<file path="src/rtl/bcd_gray_pkg.sv">
// Shared types, limits and the binary-to-Gray helper for the BCD-to-Gray encoder.
package bcd_gray_pkg;

    typedef enum logic [1:0] {
        S_TENS  = 2'd0,
        S_UNITS = 2'd1,
        S_OUT   = 2'd2
    } state_t;

    localparam logic [3:0] DIGIT_MAX = 4'd9;
    localparam logic [7:0] GRAY_MAX  = 8'd15;

    function automatic logic [3:0] bin2gray(input logic [3:0] b);
        return b ^ (b >> 1);
    endfunction

endpackage

</file>
<file path="src/rtl/bcd_gray_if.sv">
// Digit-entry stream and Gray result handshake of the BCD-to-Gray encoder.
interface bcd_gray_if;

    logic [3:0] digit_i;
    logic       digit_valid_i;
    logic       digit_ready_o;
    logic [3:0] gray_o;
    logic       gray_valid_o;
    logic       gray_ready_i;
    logic       err_o;

    modport slave (
        input  digit_i, digit_valid_i, gray_ready_i,
        output digit_ready_o, gray_o, gray_valid_o, err_o
    );

    modport master (
        output digit_i, digit_valid_i, gray_ready_i,
        input  digit_ready_o, gray_o, gray_valid_o, err_o
    );

endinterface

</file>
<file path="src/rtl/bcd_gray.sv">
// Two-digit BCD to 4-bit Gray encoder with range check and registered result handshake.
// Define BCD_GRAY_TIMEOUT_EN to abort a missing units digit after TIMEOUT_CYCLES cycles.
module bcd_gray
    import bcd_gray_pkg::*;
#(
    parameter int unsigned TIMEOUT_CYCLES = 1000
) (
    input  logic         clk,
    input  logic         rst_n,
    bcd_gray_if.slave    bus
);

    state_t     r_state, w_state_nxt;
    logic [3:0] r_tens, w_tens_nxt;
    logic       r_bad, w_bad_nxt;
    logic [3:0] r_gray, w_gray_nxt;
    logic       r_err, w_err_nxt;
    logic [7:0] w_value;
    logic       w_units_err;

`ifdef BCD_GRAY_TIMEOUT_EN
    localparam int unsigned CntW = (TIMEOUT_CYCLES > 1) ? $clog2(TIMEOUT_CYCLES) : 1;
    localparam logic [CntW-1:0] CntLast = CntW'(TIMEOUT_CYCLES - 1);
    logic [CntW-1:0] r_cnt, w_cnt_nxt;
`endif

    // Invalid digits can reach 15*10+15 = 165, which still fits in 8 bits.
    assign w_value     = {4'd0, r_tens} * 8'd10 + {4'd0, bus.digit_i};
    assign w_units_err = r_bad | (bus.digit_i > DIGIT_MAX) | (w_value > GRAY_MAX);

    always_comb begin
        w_state_nxt = r_state;
        w_tens_nxt  = r_tens;
        w_bad_nxt   = r_bad;
        w_gray_nxt  = r_gray;
        w_err_nxt   = r_err;
`ifdef BCD_GRAY_TIMEOUT_EN
        w_cnt_nxt   = r_cnt;
`endif
        unique case (r_state)
            S_TENS: begin
                if (bus.digit_valid_i) begin
                    w_tens_nxt  = bus.digit_i;
                    w_bad_nxt   = bus.digit_i > DIGIT_MAX;
                    w_state_nxt = S_UNITS;
`ifdef BCD_GRAY_TIMEOUT_EN
                    w_cnt_nxt   = '0;
`endif
                end
            end
            S_UNITS: begin
                if (bus.digit_valid_i) begin
                    w_err_nxt   = w_units_err;
                    w_gray_nxt  = w_units_err ? 4'd0 : bin2gray(w_value[3:0]);
                    w_state_nxt = S_OUT;
                end
`ifdef BCD_GRAY_TIMEOUT_EN
                else if (r_cnt == CntLast) begin
                    w_err_nxt   = 1'b1;
                    w_gray_nxt  = 4'd0;
                    w_state_nxt = S_OUT;
                end else begin
                    w_cnt_nxt   = r_cnt + 1'b1;
                end
`endif
            end
            S_OUT: begin
                if (bus.gray_ready_i) begin
                    w_state_nxt = S_TENS;
                end
            end
            default: w_state_nxt = S_TENS;
        endcase
    end

    always_ff @(posedge clk or negedge rst_n) begin
        if (!rst_n) begin
            r_state <= S_TENS;
            r_tens  <= 4'd0;
            r_bad   <= 1'b0;
            r_gray  <= 4'd0;
            r_err   <= 1'b0;
        end else begin
            r_state <= w_state_nxt;
            r_tens  <= w_tens_nxt;
            r_bad   <= w_bad_nxt;
            r_gray  <= w_gray_nxt;
            r_err   <= w_err_nxt;
        end
    end

`ifdef BCD_GRAY_TIMEOUT_EN
    always_ff @(posedge clk or negedge rst_n) begin
        if (!rst_n) begin
            r_cnt <= '0;
        end else begin
            r_cnt <= w_cnt_nxt;
        end
    end
`endif

    assign bus.digit_ready_o = (r_state != S_OUT);
    assign bus.gray_valid_o  = (r_state == S_OUT);
    assign bus.gray_o        = r_gray;
    assign bus.err_o         = r_err;

endmodule

</file>
<file path="src/flat_wrapper.sv">
// flat-port wrapper written by rule: the top's interface ports become plain ports
module bcd_gray_flat import bcd_gray_pkg::*;
#(
    parameter int unsigned TIMEOUT_CYCLES = 1000
)
  (clk, rst_n, bus_digit_i, bus_digit_valid_i, bus_gray_ready_i, bus_digit_ready_o, bus_gray_o, bus_gray_valid_o, bus_err_o);
  bcd_gray_if bus_i ();
  input  logic clk;
  input  logic rst_n;
  input wire logic [$bits(bus_i.digit_i)-1:0] bus_digit_i;
  input wire logic [$bits(bus_i.digit_valid_i)-1:0] bus_digit_valid_i;
  input wire logic [$bits(bus_i.gray_ready_i)-1:0] bus_gray_ready_i;
  output wire logic [$bits(bus_i.digit_ready_o)-1:0] bus_digit_ready_o;
  output wire logic [$bits(bus_i.gray_o)-1:0] bus_gray_o;
  output wire logic [$bits(bus_i.gray_valid_o)-1:0] bus_gray_valid_o;
  output wire logic [$bits(bus_i.err_o)-1:0] bus_err_o;
  assign bus_i.digit_i = bus_digit_i;
  assign bus_i.digit_valid_i = bus_digit_valid_i;
  assign bus_i.gray_ready_i = bus_gray_ready_i;
  assign bus_digit_ready_o = bus_i.digit_ready_o;
  assign bus_gray_o = bus_i.gray_o;
  assign bus_gray_valid_o = bus_i.gray_valid_o;
  assign bus_err_o = bus_i.err_o;
  bcd_gray #(.TIMEOUT_CYCLES(TIMEOUT_CYCLES)) u_core (.clk(clk), .rst_n(rst_n), .bus(bus_i));
endmodule
</file>
<file path="config.mk">
export PLATFORM = asap7
export DESIGN_NAME = bcd_gray_flat
export DESIGN_NICKNAME = d
export VERILOG_FILES = /design/src/rtl/bcd_gray_pkg.sv /design/src/rtl/bcd_gray_if.sv /design/src/rtl/bcd_gray.sv /design/src/flat_wrapper.sv
export SDC_FILE = /design/constraint.sdc
export NUM_CORES = 1
export LEC_CHECK = 0
export BUFFER_PORTS_ARGS = -buffer_cell BUFx2_ASAP7_75t_R
export CORE_ASPECT_RATIO = 1.1
export CORE_MARGIN = 2.5
export CORE_UTILIZATION = 40
export CORNER = TC
export DETAILED_ROUTE_END_ITERATION = 8
export SLEW_MARGIN = 20
export SYNTH_ARGS = -nofsm -noshare
export SYNTH_HDL_FRONTEND = slang
export SYNTH_SLANG_ARGS = --single-unit
</file>
<file path="constraint.sdc">
# times in ps, capacitances in fF
create_clock -name clk -period 315 [get_ports clk]
set_clock_uncertainty 10 [all_clocks]
set_input_delay 15.75 -clock clk [delete_from_list [all_inputs] [get_ports clk]]
set_output_delay 15.75 -clock clk [all_outputs]
set_load 5 [all_outputs]
</file>
==> metrics.csv, run 1 <==
stage,metric,value,unit
run_status,status,finished clean,
finish,utilization,57.9,%
timing,rsz0062_at_grt,false,
timing,max_slew.worst_pin.slew,86.0,ps
synthesis,ys_warn_count,1,
finish,antenna_cells,0,
placed_design,hpwl,143,um
floorplanning,placementRows,18,
placed_design,gp_congestion,0.442,
pwr,ir_drop,5640,uV
worst_setup_path,worstRegToRegCells,7,
finish,areaGrowthSynthToFinish,36.3,%
timing,setup-tns-final,0,ps
route,routedWlPerCell,1.26,um
synthesis,synth_area,9.48,um2
floorplanning,die_h,10.1,um
timing,setup_viol,0,
clocking,insertion_delay,40,ps
finish,final_cell_mix,"26 x BUFx2, 12 x INVx1, 12 x DFFASRHQNx1, 12 x TIEHIx1, 5 x AO21x1",
finish,drive_gt1_share,37.0,%
pwr,p_leak,0.00803,uW
placed_design,placed_area,12.0,um2
grt,grt_pass1_vias,649,
clocking,post_cts_resize_count,0,
timing,finalHoldViolCount,0,
grt,grt_pass1_wl,282,um
timing,max_slew_margin,73.1,%
worst_hold_path,min_from,bus_gray_ready_i,
clocking,postCtsSetupBuffers,0,
floorplanning,ios,15,
synthesis,syn_avg_cell_area,0.150,um2
worst_setup_path,crit_path_start,u_core.r_tens[0],
synthesis,ys_types,23,
floorplanning,fp.dieW,9.64,um
clocking,cts_max_level,1,
clocking,clock-sinks,12,
worst_setup_path,cp_max_fo,2,
timing,period_share,82.0,%
synthesis,synth_seq_area_share,48.0,%
grt,grt-ovfl-total,0,
job,max_cap_viol_count,0,
grt,grt_start_max_net_pins,13,
floorplanning,coreArea,22.3,um2
timing,period_needed,258,ps
clocking,cts_tree,done,
route,drt_iter0_markers,9,
timing,worst_hold_slack,3.24,ps
worst_setup_path,end_kind,flip-flop,
synthesis,postSynthCellCount,63,
clocking,cts.clk_slew.worst_paths,21,ps
pwr,p_total,246,uW
timing,slew_viol_final,0,
worst_setup_path,critPathLaunchType,flip-flop,
synthesis,ys_ff_latch,12,
worst_hold_path,min_path_cells,4,
grt,grtUsageTotal,2.35,%
route,routed_wl,172,um
worst_setup_path,worstPathArrival,272,ps
finish,final_common_cell,BUFx2,
clocking,cts_root_buf,BUFx2,
route,drc_errors,0,
worst_setup_path,reg2reg_from,u_core.r_tens[0],
worst_hold_path,hold_path_class,primary input to flip-flop,
worst_setup_path,crit_type,flip-flop to flip-flop,
route,vias,660,
floorplanning,start_util,42.5,%
finish,final_nets,111,
clocking,postCtsHoldBufs,9,
route,vias_per_cell,4.85,
worst_setup_path,cp.required,329,ps
placed_design,numPortBuffers,14,
timing,fmax,3870,MHz
finish,design_area,12.9,um2
pwr,p_per_area,19000,nW/um2
clocking,clockBufferDepth,2,
floorplanning,dieArea,97.4,um2
clocking,cts_inserted_buffers,3,
route,detail-route-antenna-nets,0,
route,drt_pass1_iterations,4,
[flip-flops by register name, indices dropped and copies added, names as in the netlist]
| signal | cells |
|---|---|
| u_core.bus.err_o | 1 |
| u_core.r_tens | 4 |
| u_core.r_state | 2 |
| u_core.r_bad | 1 |
| u_core.bus.gray_o | 4 |
[cells by family (layout without fill, tap and decap cells)]
| logic type | count (synthesis) | in the layout | share of synthesized area, % |
|---|---|---|---|
| buf+inv | 13 | 39 | 6.31 |
| simple gates | 14 | 14 | 13.4 |
| compound gates | 14 | 14 | 15.7 |
| fa+ha+maj | 1 | 1 | 2.15 |
| other cells | 1 | 12 | 0.462 |
| flops | 12 | 12 | 48.0 |
| xor+xnor | 8 | 8 | 14.0 |
[per-stage QoR]
stage               std cells  setup slack [ps]
floorplan                  74              45.9
finish                    136              56.6
global placement          124              59.9
detailed placement        124              55.5
CTS                       136              55.9
global route              136              47.7
[power by group]
group / switching [uW] / leakage, uW / internal (uW) / total (uW)
combinational: 68.5 / 0.00585 / 68.6 / 137
clock: 14.0 / 0.000205 / 9.84 / 23.9
sequential: 16.5 / 0.00198 / 68.2 / 84.7
[path summary, 6_finish.rpt]
| check | end | slack (ps) |
|---|---|---|
| hold / removal | u_core.r_state[1] | 3 |
| setup / recovery | u_core.bus.gray_o[3] | 57 |
| max in group asynchronous | u_core.r_state[0] | 268 |
| setup reg to reg | u_core.bus.gray_o[3] | 57 |
| min in group asynchronous | u_core.bus.err_o | 9 |
| hold reg to reg | u_core.bus.err_o | 47 |
[Yosys cell counts (all sizes together)]
| library cell | instances | area [um2] |
|---|---|---|
| AO32 | 3 | 0.350 |
| FA | 1 | 0.204 |
| TIEHI | 1 | 0.0437 |
| BUF | 1 | 0.0729 |
| AO21 | 6 | 0.539 |
| NAND2 | 3 | 0.262 |
| XNOR2 | 5 | 0.831 |
| OAI21 | 2 | 0.233 |
| AOI21 | 1 | 0.117 |
| NOR2 | 4 | 0.350 |
| AND3 | 2 | 0.175 |
| AND2 | 2 | 0.175 |
| OR3 | 1 | 0.0875 |
| AOI22 | 1 | 0.146 |
| INV | 12 | 0.525 |
| XOR2 | 3 | 0.496 |
| DFFASRHQN | 12 | 4.55 |
| AND4 | 2 | 0.219 |
| OA21 | 1 | 0.102 |
[critical path, stage by stage, from the launching register on]
cell	delay, ps
DFFASRHQNx1	62
INVx1	13
NAND2x1	15
FAx1	22
XOR2x2	42
XNOR2x1	25
AND4x2	37
AO21x2	17
[routing by layer]
layer	global-route usage, %	vias up	wire length, um
M7	0	-	0
M6	0	0	0
M5	1.74	0	16
M4	1.33	13	17
M3	4.60	35	83
M2	3.92	352	54
M1	-	260	-
[area by class of cell]
| type | instances | area (um2) |
|---|---|---|
| repair buffers | 24 | 1.76 |
| inverters | 12 | 0.525 |
| fillers | 129 | 9.39 |
| flip-flops and latches | 12 | 4.55 |
| tie cells | 12 | 0.525 |
| multi-input cells | 37 | 4.29 |
| clock buffers | 3 | 0.219 |
| well taps | 36 | 1.05 |
Power figures use the tool's default switching activity.
==> inputs of run 2 (changes only) <==
Clock period 315 ps to 230 ps, I/O delays scaled along.
==> run 2 against run 1 <==
Compared with the run above: the run now ends with setup timing unresolved; hold slack improved by 1.1 ps; utilization grew 3.1 points; flip-flop and latch count unchanged; count of clock-buffer cells in the layout is 1 higher; combinational power increased by 50%; largest cell class unchanged; highest routed layer unchanged.
==> metrics.csv, run 2 (synthesis results as in run 1) <==
stage,metric,value,unit,change
run_status,status,finished with violations,,
run_status,violations,setup timing,,
clocking,clockBufferDepth,2,,unchanged
timing,period_share,111,%,+29 points
pwr,p_total,368,uW,+50%
clocking,cts.clk_slew.worst_paths,22,ps,about the same
timing,finalHoldViolCount,0,,unchanged
timing,fmax,3910,MHz,+1.1%
grt,grt-ovfl-total,0,,unchanged
floorplanning,fp.dieW,9.64,um,unchanged
worst_setup_path,worstPathArrival,270,ps,-2 ps
placed_design,gp_congestion,0.449,,+1.5%
clocking,cts_max_level,1,,unchanged
placed_design,numPortBuffers,14,,unchanged
clocking,clock-sinks,12,,unchanged
placed_design,hpwl,142,um,-0.63%
timing,period_needed,256,ps,-2.75 ps
floorplanning,die_h,10.1,um,unchanged
timing,setup_viol,3,,+3
grt,grt_pass1_vias,654,,+0.77%
worst_hold_path,hold_path_class,primary input to flip-flop,,
route,drc_errors,0,,unchanged
worst_setup_path,cp_max_fo,2,,unchanged
floorplanning,dieArea,97.4,um2,unchanged
worst_setup_path,end_kind,flip-flop,,
route,drt_pass1_iterations,2,,-2
floorplanning,coreArea,22.3,um2,unchanged
worst_setup_path,critPathLaunchType,flip-flop,,
placed_design,placed_area,12.3,um2,+2.2%
grt,grtUsageTotal,2.44,%,+0.094 points
worst_setup_path,cpMaxStageDelayCell,DFFASRHQNx1,,
worst_setup_path,path_cells,INVx1 > NAND2x1 > FAx1 > XOR2x2 > XNOR2x1 > AND4x2 > AO21x2,,
route,vias_per_cell,4.50,,-7.2%
timing,worst_hold_slack,4.29,ps,+1.05 ps
timing,max_slew_margin,72.5,%,-0.58 points
floorplanning,ios,15,,unchanged
worst_setup_path,crit_type,flip-flop to flip-flop,,
grt,grt_pass1_wl,294,um,+4.3%
route,drt_iter0_markers,9,,unchanged
worst_setup_path,cp_num_buf_inv,1,,unchanged
clocking,insertion_delay,41,ps,about the same
floorplanning,placementRows,18,,unchanged
grt,grt_start_max_net_pins,13,,unchanged
finish,design_area,13.6,um2,+5.3%
finish,drive_gt1_share,41.1,%,+4.1 points
placed_design,place_ws,-27.6,ps,-83.2 ps
worst_setup_path,cp.required,245,ps,-84 ps
finish,areaGrowthSynthToFinish,43.5,%,
timing,fin_ws,-25.7,ps,-82.2 ps
pwr,ir_drop,8780,uV,+56%
worst_setup_path,critical-path-max-stage-delay,62,ps,about the same
clocking,cts_inserted_buffers,3,,unchanged
route,routedWlPerCell,1.24,um,-1.6%
finish,final_common_cell,BUFx2,,
clocking,post_cts_resize_count,0,,unchanged
timing,slew_viol_final,0,,unchanged
route,detail-route-antenna-nets,0,,unchanged
worst_setup_path,path_delay_family,XOR/XNOR gates,,
timing,max_slew.worst_pin.slew,87.9,ps,+1.85 ps
pwr,p_leak,0.00889,uW,+11%
job,max_cap_viol_count,0,,unchanged
finish,final_cell_mix,"27 x BUFx2, 12 x INVx1, 12 x DFFASRHQNx1, 12 x TIEHIx1, 6 x BUFx3",,
clocking,cts_tree,done,,
finish,multi_input_area,4.29,um2,unchanged
pwr,p_per_area,27100,nW/um2,+42%
finish,antenna_cells,0,,unchanged
finish,n_fill_cell,138,,+7.0%
route,routed_wl,178,um,+3.5%
finish,utilization,61.0,%,+3.1 points
finish,final_nets,117,,+5.4%
route,vias,644,,-2.4%
finish,regArea,4.55,um2,unchanged
timing,rsz0062_at_grt,true,,
floorplanning,start_util,42.5,%,unchanged
clocking,cts_root_buf,BUFx2,,
[run 2: routing by layer]
| metal | global-route usage (%) | wire (um) |
|---|---|---|
| M2 | 4.66 | 62 |
| M3 | 4.47 | 87 |
| M4 | 1.28 | 14 |
| M5 | 1.66 | 13 |
| M6 | 0 | 0 |
| M7 | 0 | 0 |
[run 2: power by group]
part           internal (uW)  switching [uW]
clock network           27.8            20.4
logic                    107            98.8
registers               93.4            20.7
total                    228             140
[run 2: worst register-to-register path, delay by kind of cell (launching register included)]
kind | cells | stage delay [ps]
AO/OA/AOI/OAI | 1 | 17
XOR/XNOR | 2 | 66
adder cells (fa/ha/maj) | 1 | 21
buffers and inverters | 1 | 13
flip-flops | 1 | 62
AND/OR/NAND/NOR | 2 | 52
[run 2: path summary, 6_finish.rpt]
path,startpoint,endpoint,slack (ps),depth (start not counted)
max,u_core.r_tens[0],u_core.bus.gray_o[3],-26,7
min,bus_digit_i[1],u_core.r_tens[1],4,3
max reg2reg,u_core.r_tens[0],u_core.bus.gray_o[3],-26,7
min reg2reg,u_core.bus.err_o,u_core.bus.err_o,46,1
max in group asynchronous,rst_n,u_core.r_tens[2],186,4
min in group asynchronous,rst_n,u_core.r_state[1],5,4
[run 2: timing repair]
action	in CTS	in global routing
setup endpoints to repair	3	3
hold buffers	10	0
pin swaps	2	2
setup buffers	2	0
endpoints found under the hold margin	17	0
[run 2: final cells by class]
cell class | instances | area share (%)
clock buffers | 4 | 2.89
inverters | 12 | 3.86
multi-input cells | 37 | 31.5
flip-flops and latches | 12 | 33.4
well taps | 36 | 7.72
tie cells | 12 | 3.86
repair buffers | 30 | 16.7
[run 2: metrics by stage]
| stage | std cells | TNS (ps) |
|---|---|---|
| floorplan | 74 | -114 |
| global placement | 127 | -65.7 |
| detailed placement | 127 | -71.1 |
| CTS | 143 | -45.4 |
| global route | 143 | -66.6 |
| finish | 143 | -48.4 |
==> inputs of run 3 (changes only) <==
Settings changed: SETUP_SLACK_MARGIN set to 15.0.
==> run 3 against run 2 <==
Compared with the run above: the run still ends with setup timing unresolved; worst setup slack worse by 0.23 ps; fmax about the same; count of clock-buffer cells in the layout unchanged; sequential power is essentially flat; die area unchanged; power up 3.9%; combinational power grew 7%; largest cell class unchanged; design area is 2.6% higher; via count grew 2.2%; critical path depth is the same; register-to-register slack barely moved; flip-flop and latch count unchanged.
==> metrics.csv, run 3 (synthesis results as in run 1) <==
stage,metric,value,unit,change
clocking,clock-sinks,12,,unchanged
finish,final_cell_mix,"26 x BUFx2, 12 x INVx1, 12 x DFFASRHQNx1, 12 x TIEHIx1, 9 x BUFx3",,
worst_setup_path,crit_type,flip-flop to flip-flop,,
clocking,cts_inserted_buffers,3,,unchanged
floorplanning,placementRows,18,,unchanged
route,routed_wl,183,um,+2.8%
clocking,cts_tree,done,,
placed_design,gp_congestion,0.449,,unchanged
job,max_cap_viol_count,0,,unchanged
placed_design,hpwl,142,um,unchanged
finish,final_nets,120,,+2.6%
route,routedWlPerCell,1.25,um,+0.70%
grt,grt_pass1_vias,663,,+1.4%
finish,design_area,14.0,um2,+2.6%
grt,grtUsageTotal,2.51,%,+0.066 points
grt,grt_pass1_wl,302,um,+2.7%
timing,max_slew_margin,83.2,%,+11 points
clocking,cts_max_level,1,,unchanged
worst_setup_path,worstPathArrival,271,ps,about the same
clocking,cts_root_buf,BUFx2,,
timing,worst_hold_slack,4.22,ps,-0.0699 ps
route,vias_per_cell,4.51,,about the same
floorplanning,dieArea,97.4,um2,unchanged
timing,setup-tns-final,-49.1,ps,-0.737 ps
worst_setup_path,reg2reg_from,u_core.r_tens[0],,
route,drt_iter0_markers,8,,-1
run_status,status,finished with violations,,
timing,fin_ws,-25.9,ps,-0.233 ps
timing,slew_viol_final,0,,unchanged
placed_design,numPortBuffers,14,,unchanged
worst_setup_path,critPathLaunchType,flip-flop,,
pwr,swShare,37.3,%,-0.70 points
timing,rsz0062_at_grt,true,,
pwr,seq_power_share,29.4,%,-1.6 points
route,drt_pass1_iterations,2,,unchanged
route,vias,658,,+2.2%
clocking,insertion_delay,41,ps,about the same
run_status,violations,setup timing,,
worst_hold_path,hold_path_class,primary input to flip-flop,,
timing,period_needed,256,ps,+0.233 ps
pwr,combPwrFrac,57.9,%,+1.9 points
grt,grt_start_max_net_pins,13,,unchanged
finish,final_common_cell,BUFx2,,
worst_setup_path,crit_path_start,u_core.r_tens[0],,
pwr,p_clk_share,12.7,%,-0.4 points
clocking,clockBufferDepth,2,,unchanged
worst_hold_path,min_from,bus_digit_i[1],,
grt,grt-ovfl-total,0,,unchanged
worst_setup_path,end_kind,flip-flop,,
pwr,p_leak,0.00948,uW,+6.7%
floorplanning,coreArea,22.3,um2,unchanged
pwr,p_per_area,27400,nW/um2,+1.3%
route,detail-route-antenna-nets,0,,unchanged
finish,areaGrowthSynthToFinish,47.2,%,
finish,drive_gt1_share,43.6,%,+2.5 points
pwr,intPower,240,uW,+5.1%
worst_setup_path,cp_max_fo,2,,unchanged
timing,finalHoldViolCount,0,,unchanged
clocking,cts.clk_slew.worst_paths,23,ps,about the same
timing,fmax,3910,MHz,about the same
pwr,ir_drop,8830,uV,+0.56%
finish,antenna_cells,0,,unchanged
worst_setup_path,cp.required,245,ps,about the same
route,drc_errors,0,,unchanged
placed_design,placed_area,12.3,um2,unchanged
floorplanning,fp.dieW,9.64,um,unchanged
floorplanning,die_h,10.1,um,unchanged
floorplanning,ios,15,,unchanged
timing,period_share,111,%,about the same
pwr,p_sw,143,uW,+2.0%
timing,max_slew.worst_pin.slew,53.7,ps,-34.2 ps
timing,setup_viol,3,,unchanged
floorplanning,start_util,42.5,%,unchanged
[run 3: changes by cell type in the layout (fill, tap and decap cells not counted), sizes merged]
cell / before / now
BUF: 34 / 37
[run 3: routing by layer]
| metal | vias up | global-route usage, % | wire length [um] |
|---|---|---|---|
| M1 | 278 | - | - |
| M2 | 341 | 4.73 | 63 |
| M3 | 27 | 4.66 | 89 |
| M4 | 12 | 1.28 | 14 |
| M5 | 0 | 1.70 | 15 |
| M6 | 0 | 0 | 0 |
| M7 | - | 0 | 0 |
[run 3: layout make-up]
type | instances | area (um2)
clock buffers | 4 | 0.394
fillers | 140 | 8.35
multi-input cells | 37 | 4.30
repair buffers | 33 | 2.61
flip-flops and latches | 12 | 4.55
well taps | 36 | 1.05
inverters | 12 | 0.525
tie cells | 12 | 0.525
[run 3: power groups by stage]
| stage | Clock (uW) | Combinational (uW) | Sequential [uW] |
|---|---|---|---|
| floorplan | 0 | 155 | 118 |
| global placement | 0 | 192 | 116 |
| detailed placement | 0 | 193 | 116 |
| CTS | 49.7 | 220 | 113 |
| global route | 52.3 | 232 | 115 |
| finish | 48.6 | 221 | 113 |
[run 3: repair_timing]
action,4_1_cts,5_1_grt
pin swaps,4,3
hold buffers,10,0
hold endpoints to repair,17,0
setup buffers,4,1
endpoints found under the setup margin,4,8
gates resized for setup,2,2
[run 3: critical path: stages (launching register included)]
cell	delay, ps
DFFASRHQNx1	62
INVx1	13
NAND2x1	15
FAx1	20
XOR2x2	40
XNOR2x1	25
AND4x2	37
AO21x2	17
[run 3: worst paths after layout]
kind                                   endpoint  slack [ps]  cells after the start
max in group asynchronous      u_core.r_tens[2]         187                      4
min in group asynchronous     u_core.r_state[1]           4                      4
setup reg to reg           u_core.bus.gray_o[3]         -26                      7
hold reg to reg                u_core.bus.err_o          46                      1
setup / recovery           u_core.bus.gray_o[3]         -26                      7
hold / removal                 u_core.r_tens[1]           4                      3
[run 3: metrics by stage]
step                utilization (%)  power [uW]  cells  worst slack [ps]
detailed placement             55.2         309    127             -27.6
global route                   62.5         399    146             -32.0
finish                         62.5         383    146             -25.9
floorplan                         -         272     74             -38.9
global placement               55.2         308    127             -24.3
CTS                            62.0         382    145             -25.2
